--- config.mk ---
export PLATFORM = ihp-sg13g2
export DESIGN_NAME = lfsr_stim_gen_flat
export DESIGN_NICKNAME = d
export VERILOG_FILES = /design/src/rtl/lfsr_stim_gen_if.sv /design/src/rtl/lfsr_stim_gen.sv /design/src/flat_wrapper.sv
export SDC_FILE = /design/constraint.sdc
export NUM_CORES = 1
export LEC_CHECK = 0
export BUFFER_PORTS_ARGS = -buffer_cell sg13g2_buf_2
export CORE_MARGIN = 18
export CORE_UTILIZATION = 34
export DETAILED_ROUTE_END_ITERATION = 16
export PLACE_DENSITY = 0.51
export SLEW_MARGIN = 20
export SYNTH_ARGS = -nofsm -noshare
export SYNTH_HDL_FRONTEND = slang
export SYNTH_SLANG_ARGS = --single-unit
export TNS_END_PERCENT = 50
--- constraint.sdc ---
create_clock -name clk -period 1.22 [get_ports clk]
set_input_delay 0.061 -clock clk [delete_from_list [all_inputs] [get_ports clk]]
set_output_delay 0.061 -clock clk [all_outputs]
set_load 0.005 [all_outputs]
--- src/rtl/lfsr_stim_gen_if.sv ---
// Handshake and status bundle for the LFSR stimulus generator.
// master: the consumer/controller side; slave: the generator itself.
interface lfsr_stim_gen_if;
  logic        enable;
  logic        load_seed;
  logic [15:0] seed;
  logic        out_ready;
  logic        out_valid;
  logic [3:0]  a;
  logic [3:0]  b;
  logic [3:0]  c;
  logic [15:0] gen_count;
  logic [7:0]  clamp_count;

  modport master (
    output enable,
    output load_seed,
    output seed,
    output out_ready,
    input  out_valid,
    input  a,
    input  b,
    input  c,
    input  gen_count,
    input  clamp_count
  );

  modport slave (
    input  enable,
    input  load_seed,
    input  seed,
    input  out_ready,
    output out_valid,
    output a,
    output b,
    output c,
    output gen_count,
    output clamp_count
  );
endinterface

--- src/rtl/lfsr_stim_gen.sv ---
// LFSR-driven constrained stimulus generator with a valid/ready output.
// A 16-bit Galois LFSR advances once per word load; each word is carved from
// the new LFSR value and optionally has its c field pulled into range.
module lfsr_stim_gen #(
  parameter logic [15:0] SEED      = 16'hACE1,
  parameter bit          CONSTRAIN = 1'b1
) (
  input logic            clk,
  input logic            rst_n,
  lfsr_stim_gen_if.slave bus
);

  typedef enum logic [0:0] {StIdle, StActive} state_e;

  localparam logic [15:0] Taps = 16'hB400;

  state_e      state_q;
  logic [15:0] lfsr_q;
  logic [3:0]  a_q, b_q, c_q;
  logic [15:0] gen_count_q;
  logic [7:0]  clamp_count_q;

  logic [15:0] lfsr_next;
  logic [3:0]  word_a, word_b, word_c_raw, word_c;
  logic        clamp_hit;
  logic        transfer;
  logic        seed_load;
  logic        word_load;

  // Next LFSR value and the word derived from it.
  always_comb begin
    lfsr_next  = {1'b0, lfsr_q[15:1]} ^ (lfsr_q[0] ? Taps : 16'h0000);
    word_a     = lfsr_next[3:0];
    word_b     = lfsr_next[7:4];
    word_c_raw = lfsr_next[11:8];
    // Large a or b with c in 10..15 is out of range; fold c down into 4..9.
    clamp_hit  = CONSTRAIN && ((word_a > 4'd5) || (word_b > 4'd5)) && (word_c_raw > 4'd9);
    word_c     = clamp_hit ? (word_c_raw - 4'd6) : word_c_raw;
  end

  // Handshake decode: a seed load in IDLE takes priority over starting generation.
  always_comb begin
    transfer  = (state_q == StActive) && bus.out_ready;
    seed_load = (state_q == StIdle) && bus.load_seed;
    word_load = ((state_q == StIdle) && !bus.load_seed && bus.enable) ||
                (transfer && bus.enable);
  end

  // Control FSM: IDLE waits for enable, ACTIVE holds the word until accepted.
  always_ff @(posedge clk or negedge rst_n) begin
    if (!rst_n) begin
      state_q <= StIdle;
    end else begin
      unique case (state_q)
        StIdle: begin
          if (!bus.load_seed && bus.enable) begin
            state_q <= StActive;
          end
        end
        StActive: begin
          if (transfer && !bus.enable) begin
            state_q <= StIdle;
          end
        end
        default: state_q <= StIdle;
      endcase
    end
  end

  // LFSR state: reseed in IDLE (zero seed mapped to SEED), advance per word load.
  always_ff @(posedge clk or negedge rst_n) begin
    if (!rst_n) begin
      lfsr_q <= SEED;
    end else if (seed_load) begin
      lfsr_q <= (bus.seed == 16'h0000) ? SEED : bus.seed;
    end else if (word_load) begin
      lfsr_q <= lfsr_next;
    end
  end

  // Output word registers; they keep their last value when returning to IDLE.
  always_ff @(posedge clk or negedge rst_n) begin
    if (!rst_n) begin
      a_q <= 4'd0;
      b_q <= 4'd0;
      c_q <= 4'd0;
    end else if (word_load) begin
      a_q <= word_a;
      b_q <= word_b;
      c_q <= word_c;
    end
  end

  // Transfer counter, wraps naturally.
  always_ff @(posedge clk or negedge rst_n) begin
    if (!rst_n) begin
      gen_count_q <= 16'd0;
    end else if (transfer) begin
      gen_count_q <= gen_count_q + 16'd1;
    end
  end

  // Count of clamped words, saturating at all-ones.
  always_ff @(posedge clk or negedge rst_n) begin
    if (!rst_n) begin
      clamp_count_q <= 8'd0;
    end else if (word_load && clamp_hit && (clamp_count_q != 8'hFF)) begin
      clamp_count_q <= clamp_count_q + 8'd1;
    end
  end

  assign bus.out_valid   = (state_q == StActive);
  assign bus.a           = a_q;
  assign bus.b           = b_q;
  assign bus.c           = c_q;
  assign bus.gen_count   = gen_count_q;
  assign bus.clamp_count = clamp_count_q;

  // A presented word stays put until it is accepted.
  a_valid_hold: assert property (@(posedge clk) disable iff (!rst_n)
    (bus.out_valid && !bus.out_ready) |=>
      (bus.out_valid && $stable({bus.a, bus.b, bus.c})));

  // Constrained words never pair a large a or b with c above 9.
  a_c_range: assert property (@(posedge clk) disable iff (!rst_n)
    !(CONSTRAIN && bus.out_valid && ((bus.a > 4'd5) || (bus.b > 4'd5))) || (bus.c <= 4'd9));

endmodule

--- src/flat_wrapper.sv ---
// flat-port wrapper written by rule: the top's interface ports become plain ports
module lfsr_stim_gen_flat 
#(
  parameter logic [15:0] SEED      = 16'hACE1,
  parameter bit          CONSTRAIN = 1'b1
)
  (clk, rst_n, bus_enable, bus_load_seed, bus_seed, bus_out_ready, bus_out_valid, bus_a, bus_b, bus_c, bus_gen_count, bus_clamp_count);
  lfsr_stim_gen_if bus_i ();
  input logic clk;
  input logic rst_n;
  input wire logic [$bits(bus_i.enable)-1:0] bus_enable;
  input wire logic [$bits(bus_i.load_seed)-1:0] bus_load_seed;
  input wire logic [$bits(bus_i.seed)-1:0] bus_seed;
  input wire logic [$bits(bus_i.out_ready)-1:0] bus_out_ready;
  output wire logic [$bits(bus_i.out_valid)-1:0] bus_out_valid;
  output wire logic [$bits(bus_i.a)-1:0] bus_a;
  output wire logic [$bits(bus_i.b)-1:0] bus_b;
  output wire logic [$bits(bus_i.c)-1:0] bus_c;
  output wire logic [$bits(bus_i.gen_count)-1:0] bus_gen_count;
  output wire logic [$bits(bus_i.clamp_count)-1:0] bus_clamp_count;
  assign bus_i.enable = bus_enable;
  assign bus_i.load_seed = bus_load_seed;
  assign bus_i.seed = bus_seed;
  assign bus_i.out_ready = bus_out_ready;
  assign bus_out_valid = bus_i.out_valid;
  assign bus_a = bus_i.a;
  assign bus_b = bus_i.b;
  assign bus_c = bus_i.c;
  assign bus_gen_count = bus_i.gen_count;
  assign bus_clamp_count = bus_i.clamp_count;
  lfsr_stim_gen #(.SEED(SEED), .CONSTRAIN(CONSTRAIN)) u_core (.clk(clk), .rst_n(rst_n), .bus(bus_i));
endmodule
=== Word-level counts from Yosys, hierarchy flattened ===
Index checks and enable logic that the tools add are counted.

* Div/mod/pow operators: 0
* Mux-type cells: 8
* Equality and inequality tests: 1
* Multipliers: 0
* $lt $le $gt $ge: 3
* $add $sub $neg: 3
* Reduce and logical (&&, ||, !) cells: 16
* Shift-type cells: 0
* Bitwise operators: 2

{| class="wikitable"
|+ Operator list
! kind !! count
|-
| 2-to-1 mux 16 bit || 4
|-
| adder 16 x 1 -> 16 bit, second input constant || 1
|-
| zero test 16 bit || 1
|-
| XOR 15 x 16 -> 16 bit || 1
|-
| logical AND 1 bit || 10
|-
| adder 8 x 1 -> 8 bit, second input constant || 1
|-
| greater-than comparator 4 x 3 -> 1 bit, second input constant || 2
|-
| != test 8 bit, second input constant || 1
|-
| greater-than comparator 4 bit, second input constant || 1
|-
| 2-to-1 mux 4 bit || 1
|-
| subtractor 4 x 3 -> 4 bit, second input constant || 1
|-
| zero test 1 bit || 2
|-
| logical OR 1 bit || 2
|-
| 2-to-1 mux 1 bit || 2
|-
| one-hot mux 1 bit (2 select lines) || 1
|-
| nonzero test 2 bit || 1
|-
| inverter 1 bit || 1
|}

* Memories kept: 0
* Input bits: 21
* Bits in latches: 0
* Word-level logic and storage cells: 40
* Bits in read-only memories: 0
* RAM bits: 0
* Bits in registers: 53

=== Logic depth before layout (Yosys ltp) ===
Gate-level depths: netlist of the first run.

* Word-level depth: 7
* Gate-level depth with buffers: 6
* Gate-level depth less buffers: 4

=== Least setup slack after synthesis of the first run ===
Ideal clock, no wire load.

* Kind: register to register
* Start point: register u_core.state_q (netlist: u_core.bus.out_valid)
* End point: register u_core.gen_count_q[15] (netlist: u_core.bus.gen_count[15])
* Slack: 0.138 ns
* Data arrival time: 0.959 ns
* Cell stages (with the launch flop): 5
* Library setup time: 0.122 ns
* Buffers on the path: 0
* Path through: dfrbpq_1 nand4_1 nor4_2 nand3_1 xnor2_1

* Cells in the longest elaborated chain, start to end: 1

{| class="wikitable"
|+ Ends and longest elaborated chain
! element !! RTL line !! text
|-
| from (decl) || lfsr_stim_gen.sv:17 || <nowiki>state_e state_q;</nowiki>
|-
| from (signal assigned) || lfsr_stim_gen.sv:52 || <nowiki>state_q <= StIdle;</nowiki>
|-
| from (signal assigned) || lfsr_stim_gen.sv:57 || <nowiki>state_q <= StActive;</nowiki>
|-
| from (signal assigned) || lfsr_stim_gen.sv:62 || <nowiki>state_q <= StIdle;</nowiki>
|-
| logical AND 1 bit || lfsr_stim_gen.sv:43 || <nowiki>transfer = (state_q == StActive) && bus.out_ready;</nowiki>
|-
| to (signal assigned) || lfsr_stim_gen.sv:99 || <nowiki>gen_count_q <= gen_count_q + 16'd1;</nowiki>
|-
| to (decl) || lfsr_stim_gen.sv:20 || <nowiki>logic [15:0] gen_count_q;</nowiki>
|}

No other way between the ends.
A chain may end at the register's enable or synchronous reset.

=== Worst setup path in the final report of the first run ===
* Start point: input port bus_out_ready
* End point: register u_core.gen_count_q[12] (netlist: u_core.bus.gen_count[12])

* Cells in the longest elaborated chain, start to end: 1

{| class="wikitable"
|+ Ends and longest elaborated chain
! element !! RTL line !! text
|-
| from (decl) || flat_wrapper.sv:14 || <nowiki>input wire logic [$bits(bus_i.out_ready)-1:0] bus_out_ready;</nowiki>
|-
| logical AND 1 bit || lfsr_stim_gen.sv:43 ||
|}

No other way between the ends.

==> results of run 1 <==
## state kept, by name, indices dropped and copies added, names as in the netlist
register and flops:
u_core.bus.clamp_count 8, u_core.bus.a 4, u_core.lfsr_q 16, u_core.bus.c 4
u_core.bus.gen_count 16, u_core.bus.b 4, u_core.bus.out_valid 1
## placed cells by master (no fill, tap or decap), types with 7 or more instances in the layout
master,netlist,routed
buf_2,1,60
nand2_1,19,19
a22oi_1,18,18
dlygate4sd3_1,0,8
buf_1,8,26
xnor2_1,23,23
dfrbpq_1,53,53
nand4_1,11,11
inv_1,14,17
o21ai_1,27,27
and2_1,7,7
buf_4,0,13
## timing repair
item | 4_1_cts | 5_1_grt
hold buffers | 8 | 0
gates resized for setup | 0 | 2
hold endpoints to repair | 8 | 0
setup endpoints to repair | 0 | 2
## worst max-delay path, stage by stage
cell	delay (ns)
dlygate4sd3_1	0.35
buf_2	0.10
nand4_1	0.29
nor3_2	0.23
nand3b_1	0.15
xnor2_1	0.11
## final cells by class
class	instances	area, um2	area share [%]
timing repair buffer	98	922	17.0
clock buffer	9	131	2.41
sequential	53	2600	47.9
multi-input combinational	154	1680	30.9
clock inverter	3	16.3	0.301
inverter	14	76.2	1.41
## kinds of logic after synthesis
kind of cell	count (synthesis)
and+or+nand+nor	73
AOI/OAI and AO/OA	54
muxes	1
xor gates and xnor gates	26
buffers and inverters	23
DFF	53
## how the worst min path moves through the flow
stage / cells after the start / end / start
finish: 3 / u_core.lfsr_q[13] / bus_seed[13]
global route: 3 / u_core.lfsr_q[2] / bus_seed[2]
CTS: 3 / u_core.lfsr_q[13] / bus_seed[13]
detailed placement: 2 / u_core.lfsr_q[11] / bus_seed[11]
global placement: 2 / u_core.lfsr_q[11] / bus_seed[11]
floorplan: 1 / u_core.bus.out_valid / bus_out_ready
## per-layer routing
layer | part of all wire, % | wire length (um) | GRT usage (%) | vias up
Metal2 | 54 | 4620 | 13.2 | 866
Metal3 | 45 | 3860 | 8.69 | 12
Metal1 | - | - | - | 1068
Metal4 | 0.63 | 54 | 0 | 0
Metal5 | 0 | 0 | 0 | -
## through the flow
stage               total power [mW]  TNS [ns]  area (um2)
floorplan                       3.39         0        4390
global placement                3.82         0        5120
detailed placement              3.82         0        5120
CTS                             4.50         0        5400
global route                    4.69   -0.0267        5420
finish                          4.44         0        5420
## power by group
group | switching [mW] | total [mW] | internal (mW)
logic | 0.381 | 0.766 | 0.385
clock network | 0.377 | 0.657 | 0.280
registers | 0.192 | 3.02 | 2.83
total | 0.951 | 4.44 | 3.49
==> results.json, run 1 <==
{
  "p_leak_nw": 463,
  "fin_cells": 331,
  "worstReg2RegStart": "u_core.bus.out_valid",
  "fin_worst_skew_ns": 0.00618,
  "vias_per_cell": 5.88,
  "cap_violations": 0,
  "holdWs_ns": 0.0359,
  "num_io_pins": 58,
  "finalCritPeriodShare_pct": 96.2,
  "worst_slew_pin_slew_ns": 0.294,
  "initial_core_util_pct": 35.4,
  "dp_hpwl_um": 6600,
  "synth-seq-area-share_pct": 59.1,
  "synth_top_area_cell": "dfrbpq_1",
  "synthMuxAreaShare_pct": 0.413,
  "setup_viol": 0,
  "synthXorXnorAreaFrac_pct": 8.59,
  "outcome": "completed",
  "pre_cts_slack_ns": 0.0828,
  "clk_pin_slew_ns": 0.05,
  "syn_inst": 230,
  "synth_fp_nets": 251,
  "cts.sinks": 53,
  "ff2ff_setup_slack_ns": 0.08,
  "grt_pass1_vias": 2074,
  "ant_nets": 0,
  "synth_compound_area_share_pct": 12.4,
  "ys_warn_count": 1,
  "r2r_end": "u_core.bus.gen_count[12]",
  "period_needed_ns": 1.17,
  "synth_simple_gate_area_share_pct": 16.3,
  "finalWirelength_um": 8540,
  "synth_top_area_share_pct": 59.1,
  "place_congestion": 0.469,
  "root_buffer": "buf_4",
  "drtIter0Drc": 118,
  "path_class": "in -> reg",
  "cts_setup_buffers": 0,
  "taps": 0,
  "htreeDepth": 3,
  "setup_ws_ns": 0.0469,
  "dp.cells": 311,
  "hold_class": "in -> reg",
  "endpoint": "u_core.bus.gen_count[12]",
  "die_y_um": 150,
  "fmax_ghz": 0.852,
  "power_density_nw_per_um2": 820,
  "num_antenna_cells": 0,
  "cts_buffer_depth": 2,
  "synth.most_common_cell": "dfrbpq_1",
  "hold_viol": 0,
  "synth_flop_cell": "dfrbpq_1",
  "avgSynthCellArea_um2": 19.1,
  "die_w_um": 150,
  "grt_max_degree": 9,
  "area_delta_synth_final_pct": 23.3,
  "clock_latency_ns": 0.24,
  "drv_fanout": 0,
  "drcViolationCount": 0,
  "fin_util_pct": 43.6,
  "crit_path_start_kind": "input port",
  "numCtsBuffers": 9,
  "num_vias": 1946,
  "drive_gt1_share_pct": 23.3,
  "antenna_found_initial": 0,
  "cts_tree": "done",
  "synth.distinct_cells": 29,
  "drv_slew": 0,
  "ff2ff_path_depth": 4,
  "io_buffers": 57,
  "synth_seq_cells": 53,
  "end_kind": "register",
  "ir_drop_mv": 11.0,
  "critPathArrivalTime_ns": 1.29,
  "n_fill_cell": 779,
  "rows": 29,
  "required_ns": 1.34,
  "yosys-top-cells-count": "53 x dfrbpq_1, 27 x o21ai_1, 23 x xnor2_1",
  "grt_overflow_total": 0,
  "synth_comb_area_leader": "simple AND/OR/NAND/NOR gates",
  "grt_pass1_wl_um": 13200,
  "synthTopCellsByArea": "dfrbpq_1 59%, xnor2_1 7.6%, o21ai_1 5.6%",
  "firstDrtPassIters": 4,
  "crit_path_max_fanout": 5,
  "nNetsFinal": 351,
  "cp-startpoint": "bus_out_ready",
  "maxSlewHeadroom_pct": 88.3,
  "wl_per_cell_um": 25.8,
  "core_um2": 12400,
  "die_area_um2": 22400,
  "grt_util_all_layers_pct": 5.34,
  "netlist_area_um2": 4390
}
No activity file was read; power rests on OpenSTA's default activity.
==> run 2, diff against run 1 <==
--- a/config.mk
+++ b/config.mk
@@ -9,5 +9,5 @@
 export CORE_MARGIN = 18
-export CORE_UTILIZATION = 34
+export CORE_UTILIZATION = 45
 export DETAILED_ROUTE_END_ITERATION = 16
-export PLACE_DENSITY = 0.51
+export PLACE_DENSITY = 0.65
 export SLEW_MARGIN = 20
--- a/constraint.sdc
+++ b/constraint.sdc
@@ -3,2 +3,2 @@
 set_output_delay 0.061 -clock clk [all_outputs]
-set_load 0.005 [all_outputs]
+set_load 0.05 [all_outputs]
==> results.json, run 2 (synthesized netlist as in run 1, its figures left out) <==
{
  "fin_cells": 329,
  "vias_per_cell": 5.95,
  "path_class": "in -> reg",
  "metal3_length_um": 3680,
  "crit_path_max_incr_delay_ns": 0.34,
  "antenna_found_initial": 0,
  "rows": 25,
  "grt_pass1_wl_um": 13200,
  "die_w_um": 135,
  "hold_viol": 0,
  "initial_core_util_pct": 47.3,
  "wl_per_cell_um": 25.2,
  "root_buffer": "buf_4",
  "end_kind": "register",
  "grt_max_degree": 9,
  "dp.cells": 305,
  "drtIter0Drc": 147,
  "seq_power_share_pct": 62.0,
  "io_buffers": 57,
  "crit_chain": "dlygate4sd3_1 > buf_2 > nand2_1 > a221oi_1 > buf_1 > nand4_1 > xnor2_1",
  "switching_share_pct": 27.8,
  "power_density_nw_per_um2": 904,
  "finalWirelength_um": 8290,
  "numCtsBuffers": 9,
  "pre_cts_slack_ns": 0.122,
  "num_vias": 1959,
  "maxSlewHeadroom_pct": 89.3,
  "htreeDepth": 3,
  "cp_slowest_cell": "dlygate4sd3_1",
  "final_common_cell": "buf_2",
  "num_antenna_cells": 0,
  "clock_latency_ns": 0.24,
  "dp_hpwl_um": 6450,
  "ff2ff_setup_slack_ns": 0.12,
  "hold_path_end": "u_core.lfsr_q[13]",
  "hold_class": "in -> reg",
  "p_leak_nw": 273,
  "drive_gt1_share_pct": 23.1,
  "fin_worst_skew_ns": 0.0110,
  "fin_util_pct": 58.2,
  "cts_setup_buffers": 0,
  "drv_fanout": 0,
  "ant_nets": 0,
  "rsz0062_at_grt": "no",
  "ir_drop_mv": 7.89,
  "wl_metal4_um": 176,
  "grt_pass1_vias": 2095,
  "metal2_length_um": 4410,
  "critPathArrivalTime_ns": 1.26,
  "drv_slew": 0,
  "cap_violations": 0,
  "worstHoldPathCells": 3,
  "period_needed_ns": 1.14,
  "worst_slew_pin_slew_ns": 0.268,
  "cts_buffer_depth": 2,
  "clk_pin_slew_ns": 0.06,
  "fmax_ghz": 0.875,
  "p_clk_share_pct": 14.3,
  "required_ns": 1.33,
  "firstDrtPassIters": 4,
  "die_area_um2": 18200,
  "core_um2": 9300,
  "cts_tree": "done",
  "setup_viol": 0,
  "drcViolationCount": 0,
  "tns_ns": 0,
  "grt_util_all_layers_pct": 6.50,
  "area_delta_synth_final_pct": 23.2,
  "num_io_pins": 58,
  "r2r_end": "u_core.bus.clamp_count[1]",
  "worstReg2RegStart": "u_core.bus.out_valid",
  "nNetsFinal": 345,
  "outcome": "completed",
  "setup_ws_ns": 0.0769,
  "cts.sinks": 53,
  "p_int_mw": 3.53,
  "final_cell_mix": "58 x buf_2, 50 x dfrbpq_1, 27 x o21ai_1, 27 x buf_1, 23 x xnor2_1",
  "power.switching_mw": 1.36,
  "die_y_um": 135,
  "taps": 0,
  "min-delay-start": "bus_seed[13]",
  "ff2ff_path_depth": 5,
  "finalCritPeriodShare_pct": 93.7,
  "crit_path_start_kind": "input port",
  "power_frac_comb_pct": 23.7,
  "crit_path_max_fanout": 6,
  "place_congestion": 0.479,
  "grt_overflow_total": 0
}
==> run 2: worst max-delay path by stage <==
| stage | startpoint | end | slack (ns) | depth (start not counted) |
|---|---|---|---|---|
| after global placement | u_core.bus.clamp_count[0] | u_core.bus.clamp_count[6] | 0.13 | 4 |
| final | bus_out_ready | u_core.bus.clamp_count[1] | 0.08 | 7 |
| after global routing | u_core.bus.gen_count[2] | u_core.bus.gen_count[15] | 0.03 | 4 |
| after detailed placement | u_core.bus.gen_count[2] | u_core.bus.gen_count[11] | 0.12 | 4 |
| after CTS | bus_out_ready | u_core.bus.clamp_count[1] | 0.09 | 7 |
| after floorplan | u_core.bus.clamp_count[0] | u_core.bus.clamp_count[6] | 0.01 | 4 |
==> run 2: power groups by stage <==
stage | Sequential, mW | Clock, mW | Combinational, mW
2_1_floorplan | 3.45 | 0 | 0.358
3_3_place_gp | 3.07 | 0 | 1.14
3_5_place_dp | 3.08 | 0 | 1.15
4_1_cts | 3.04 | 0.733 | 1.17
5_1_grt | 3.07 | 0.801 | 1.25
6_report | 3.04 | 0.701 | 1.16
==> run 2: timing repair <==
| item | 4_1_cts | 5_1_grt |
|---|---|---|
| resized for setup | 0 | 1 |
| hold buffers | 8 | 0 |
| hold endpoints to repair | 8 | 0 |
| endpoints found under the setup margin | 0 | 1 |
==> run 2: layer usage <==
metal,global-route usage [%],vias up,share of wire (%)
Metal5,0,-,0.23
Metal4,0,2,2.1
Metal3,10.2,34,44
Metal2,16.5,867,53
Metal1,-,1056,-
==> run 2: cell type report <==
| class | count | area (um2) |
|---|---|---|
| Sequential cell | 53 | 2600 |
| Clock inverter | 3 | 16.3 |
| Timing Repair Buffer | 92 | 894 |
| Clock buffer | 13 | 160 |
| Multi-Input combinational cell | 154 | 1670 |
| Inverter | 14 | 76.2 |
| Fill cell | 505 | 3880 |
==> run 2: worst max-delay path: cells and delay by family <==
family	cells	cell delay [ns]
buf+inv	3	0.61
compound gates	1	0.17
xor+xnor	1	0.12
simple gates	2	0.30
==> run 2: per-stage QoR <==
step	cell area (um2)	hold slack [ns]	power, mW
2_1_floorplan	4400	0.133	3.81
3_3_place_gp	5100	0.219	4.21
3_5_place_dp	5100	0.222	4.23
4_1_cts	5400	0.0233	4.94
5_1_grt	5410	0.0210	5.13
6_report	5410	0.0342	4.90
==> run 3, diff against run 2 <==
Settings changed: BUFFER_PORTS_ARGS -buffer_cell sg13g2_buf_2 to not set, DONT_BUFFER_PORTS set to 1, PLACE_DENSITY 0.65 to 0.58.
==> results.json, run 3 (synthesized netlist as in run 1, its figures left out) <==
{
  "place_congestion": 0.470,
  "ff2ff_setup_slack_ns": 0.10,
  "cts_buffer_depth": 2,
  "clk_pin_slew_ns": 0.05,
  "tns_ns": 0,
  "finalWirelength_um": 8320,
  "fin_worst_skew_ns": 0.00963,
  "grt_pass1_wl_um": 13000,
  "wl_metal4_um": 86,
  "grt_max_degree": 54,
  "setup_ws_ns": 0.101,
  "ant_nets": 0,
  "violations": "max-fanout violations",
  "drv_slew": 0,
  "metal2_length_um": 4740,
  "endpoint": "u_core.bus.clamp_count[3]",
  "num_antenna_cells": 0,
  "area_delta_synth_final_pct": 17.5,
  "p_leak_nw": 287,
  "ir_drop_mv": 7.08,
  "n_fill_cell": 503,
  "die_area_um2": 18200,
  "final_common_cell": "dfrbpq_1",
  "place_area_um2": 4630,
  "rsz0062_at_grt": "no",
  "critPathArrivalTime_ns": 1.22,
  "ff2ff_path_depth": 5,
  "metal3_length_um": 3500,
  "grt_pass1_vias": 1924,
  "grt_util_all_layers_pct": 6.59,
  "antenna_found_initial": 0,
  "numCtsBuffers": 9,
  "firstDrtPassIters": 4,
  "dp_hpwl_um": 6190,
  "maxSlewHeadroom_pct": 81.3,
  "clock_latency_ns": 0.23,
  "period_needed_ns": 1.12,
  "hold_viol": 0,
  "wl_per_cell_um": 28.2,
  "drcViolationCount": 0,
  "fin_cells": 295,
  "path_class": "reg -> reg",
  "worstReg2RegStart": "u_core.bus.out_valid",
  "initial_core_util_pct": 47.3,
  "finalCritPeriodShare_pct": 91.7,
  "setup_viol": 0,
  "cts.sinks": 53,
  "root_buffer": "buf_4",
  "num_io_pins": 58,
  "core_um2": 9300,
  "htreeDepth": 3,
  "die_w_um": 135,
  "required_ns": 1.32,
  "power.total_mw": 4.77,
  "outcome": "finished with violations",
  "drtIter0Drc": 110,
  "cap_violations": 0,
  "crit_path_start_kind": "register",
  "fin_util_pct": 55.5,
  "vias_per_cell": 6.34,
  "finalInstanceArea_um2": 5160,
  "num_vias": 1871,
  "die_y_um": 135,
  "end_kind": "register",
  "r2r_end": "u_core.bus.clamp_count[3]",
  "power_density_nw_per_um2": 924,
  "final_cell_mix": "50 x dfrbpq_1, 37 x buf_1, 27 x o21ai_1",
  "worst_slew_pin_slew_ns": 0.469,
  "cts_tree": "done",
  "crit_path_max_fanout": 8,
  "taps": 0,
  "rows": 25,
  "holdWs_ns": 0.0238,
  "hold_class": "in -> reg",
  "io_buffers": 0,
  "dp.cells": 259,
  "nNetsFinal": 311,
  "pre_cts_slack_ns": 0.0729,
  "fmax_ghz": 0.894,
  "drive_gt1_share_pct": 6.78,
  "cp-startpoint": "u_core.bus.out_valid",
  "grt_overflow_total": 0,
  "drv_fanout": 2
}
[run 3: cell types whose count changed in the layout (fill, tap and decap cells not counted), sizes merged]
cell / before / now
buf: 97 / 52
dlygate4sd3: 8 / 19
[run 3: area by class of cell]
type / count / area [um2] / area share, %
clock buffers: 13 / 160 / 3.09
clock inverters: 3 / 16.3 / 0.316
inverters: 14 / 76.2 / 1.48
multi-input cells: 154 / 1650 / 32.0
flip-flops and latches: 53 / 2600 / 50.4
repair buffers: 58 / 655 / 12.7
[run 3: worst min path at each step]
stage                       start                         to  slack, ns  cells past startpoint
global placement    bus_out_ready       u_core.bus.out_valid       0.14                      1
CTS                         rst_n  u_core.bus.clamp_count[0]      -0.06                      0
detailed placement  bus_out_ready       u_core.bus.out_valid       0.14                      1
finish              bus_out_ready    u_core.bus.gen_count[0]       0.02                      2
floorplan           bus_out_ready       u_core.bus.out_valid       0.13                      1
global route        bus_out_ready    u_core.bus.gen_count[0]      0.008                      2
[run 3: what timing repair did]
action / 4_1_cts / 5_1_grt
hold buffers: 18 / 2
gates resized for setup: 0 / 1
setup buffers: 0 / 0
endpoints found under the setup margin: 0 / 2
hold endpoints to repair: 70 / 17
[run 3: where the power goes]
part	internal, mW	switching (mW)
sequential	2.83	0.370
combinational	0.296	0.587
clock	0.316	0.370
[run 3: per-layer routing]
metal / global-route usage (%) / share of wire (%)
Metal2: 17.9 / 57
Metal3: 9.43 / 42
Metal4: 0 / 1.0
Metal5: 0 / 0
[run 3: critical path, stage by stage, from the launching register on]
cell and delay, ns:
dfrbpq_2 0.23, nand2_1 0.14, a221oi_1 0.17, buf_2 0.15, nand4_1 0.18, xnor2_1 0.13
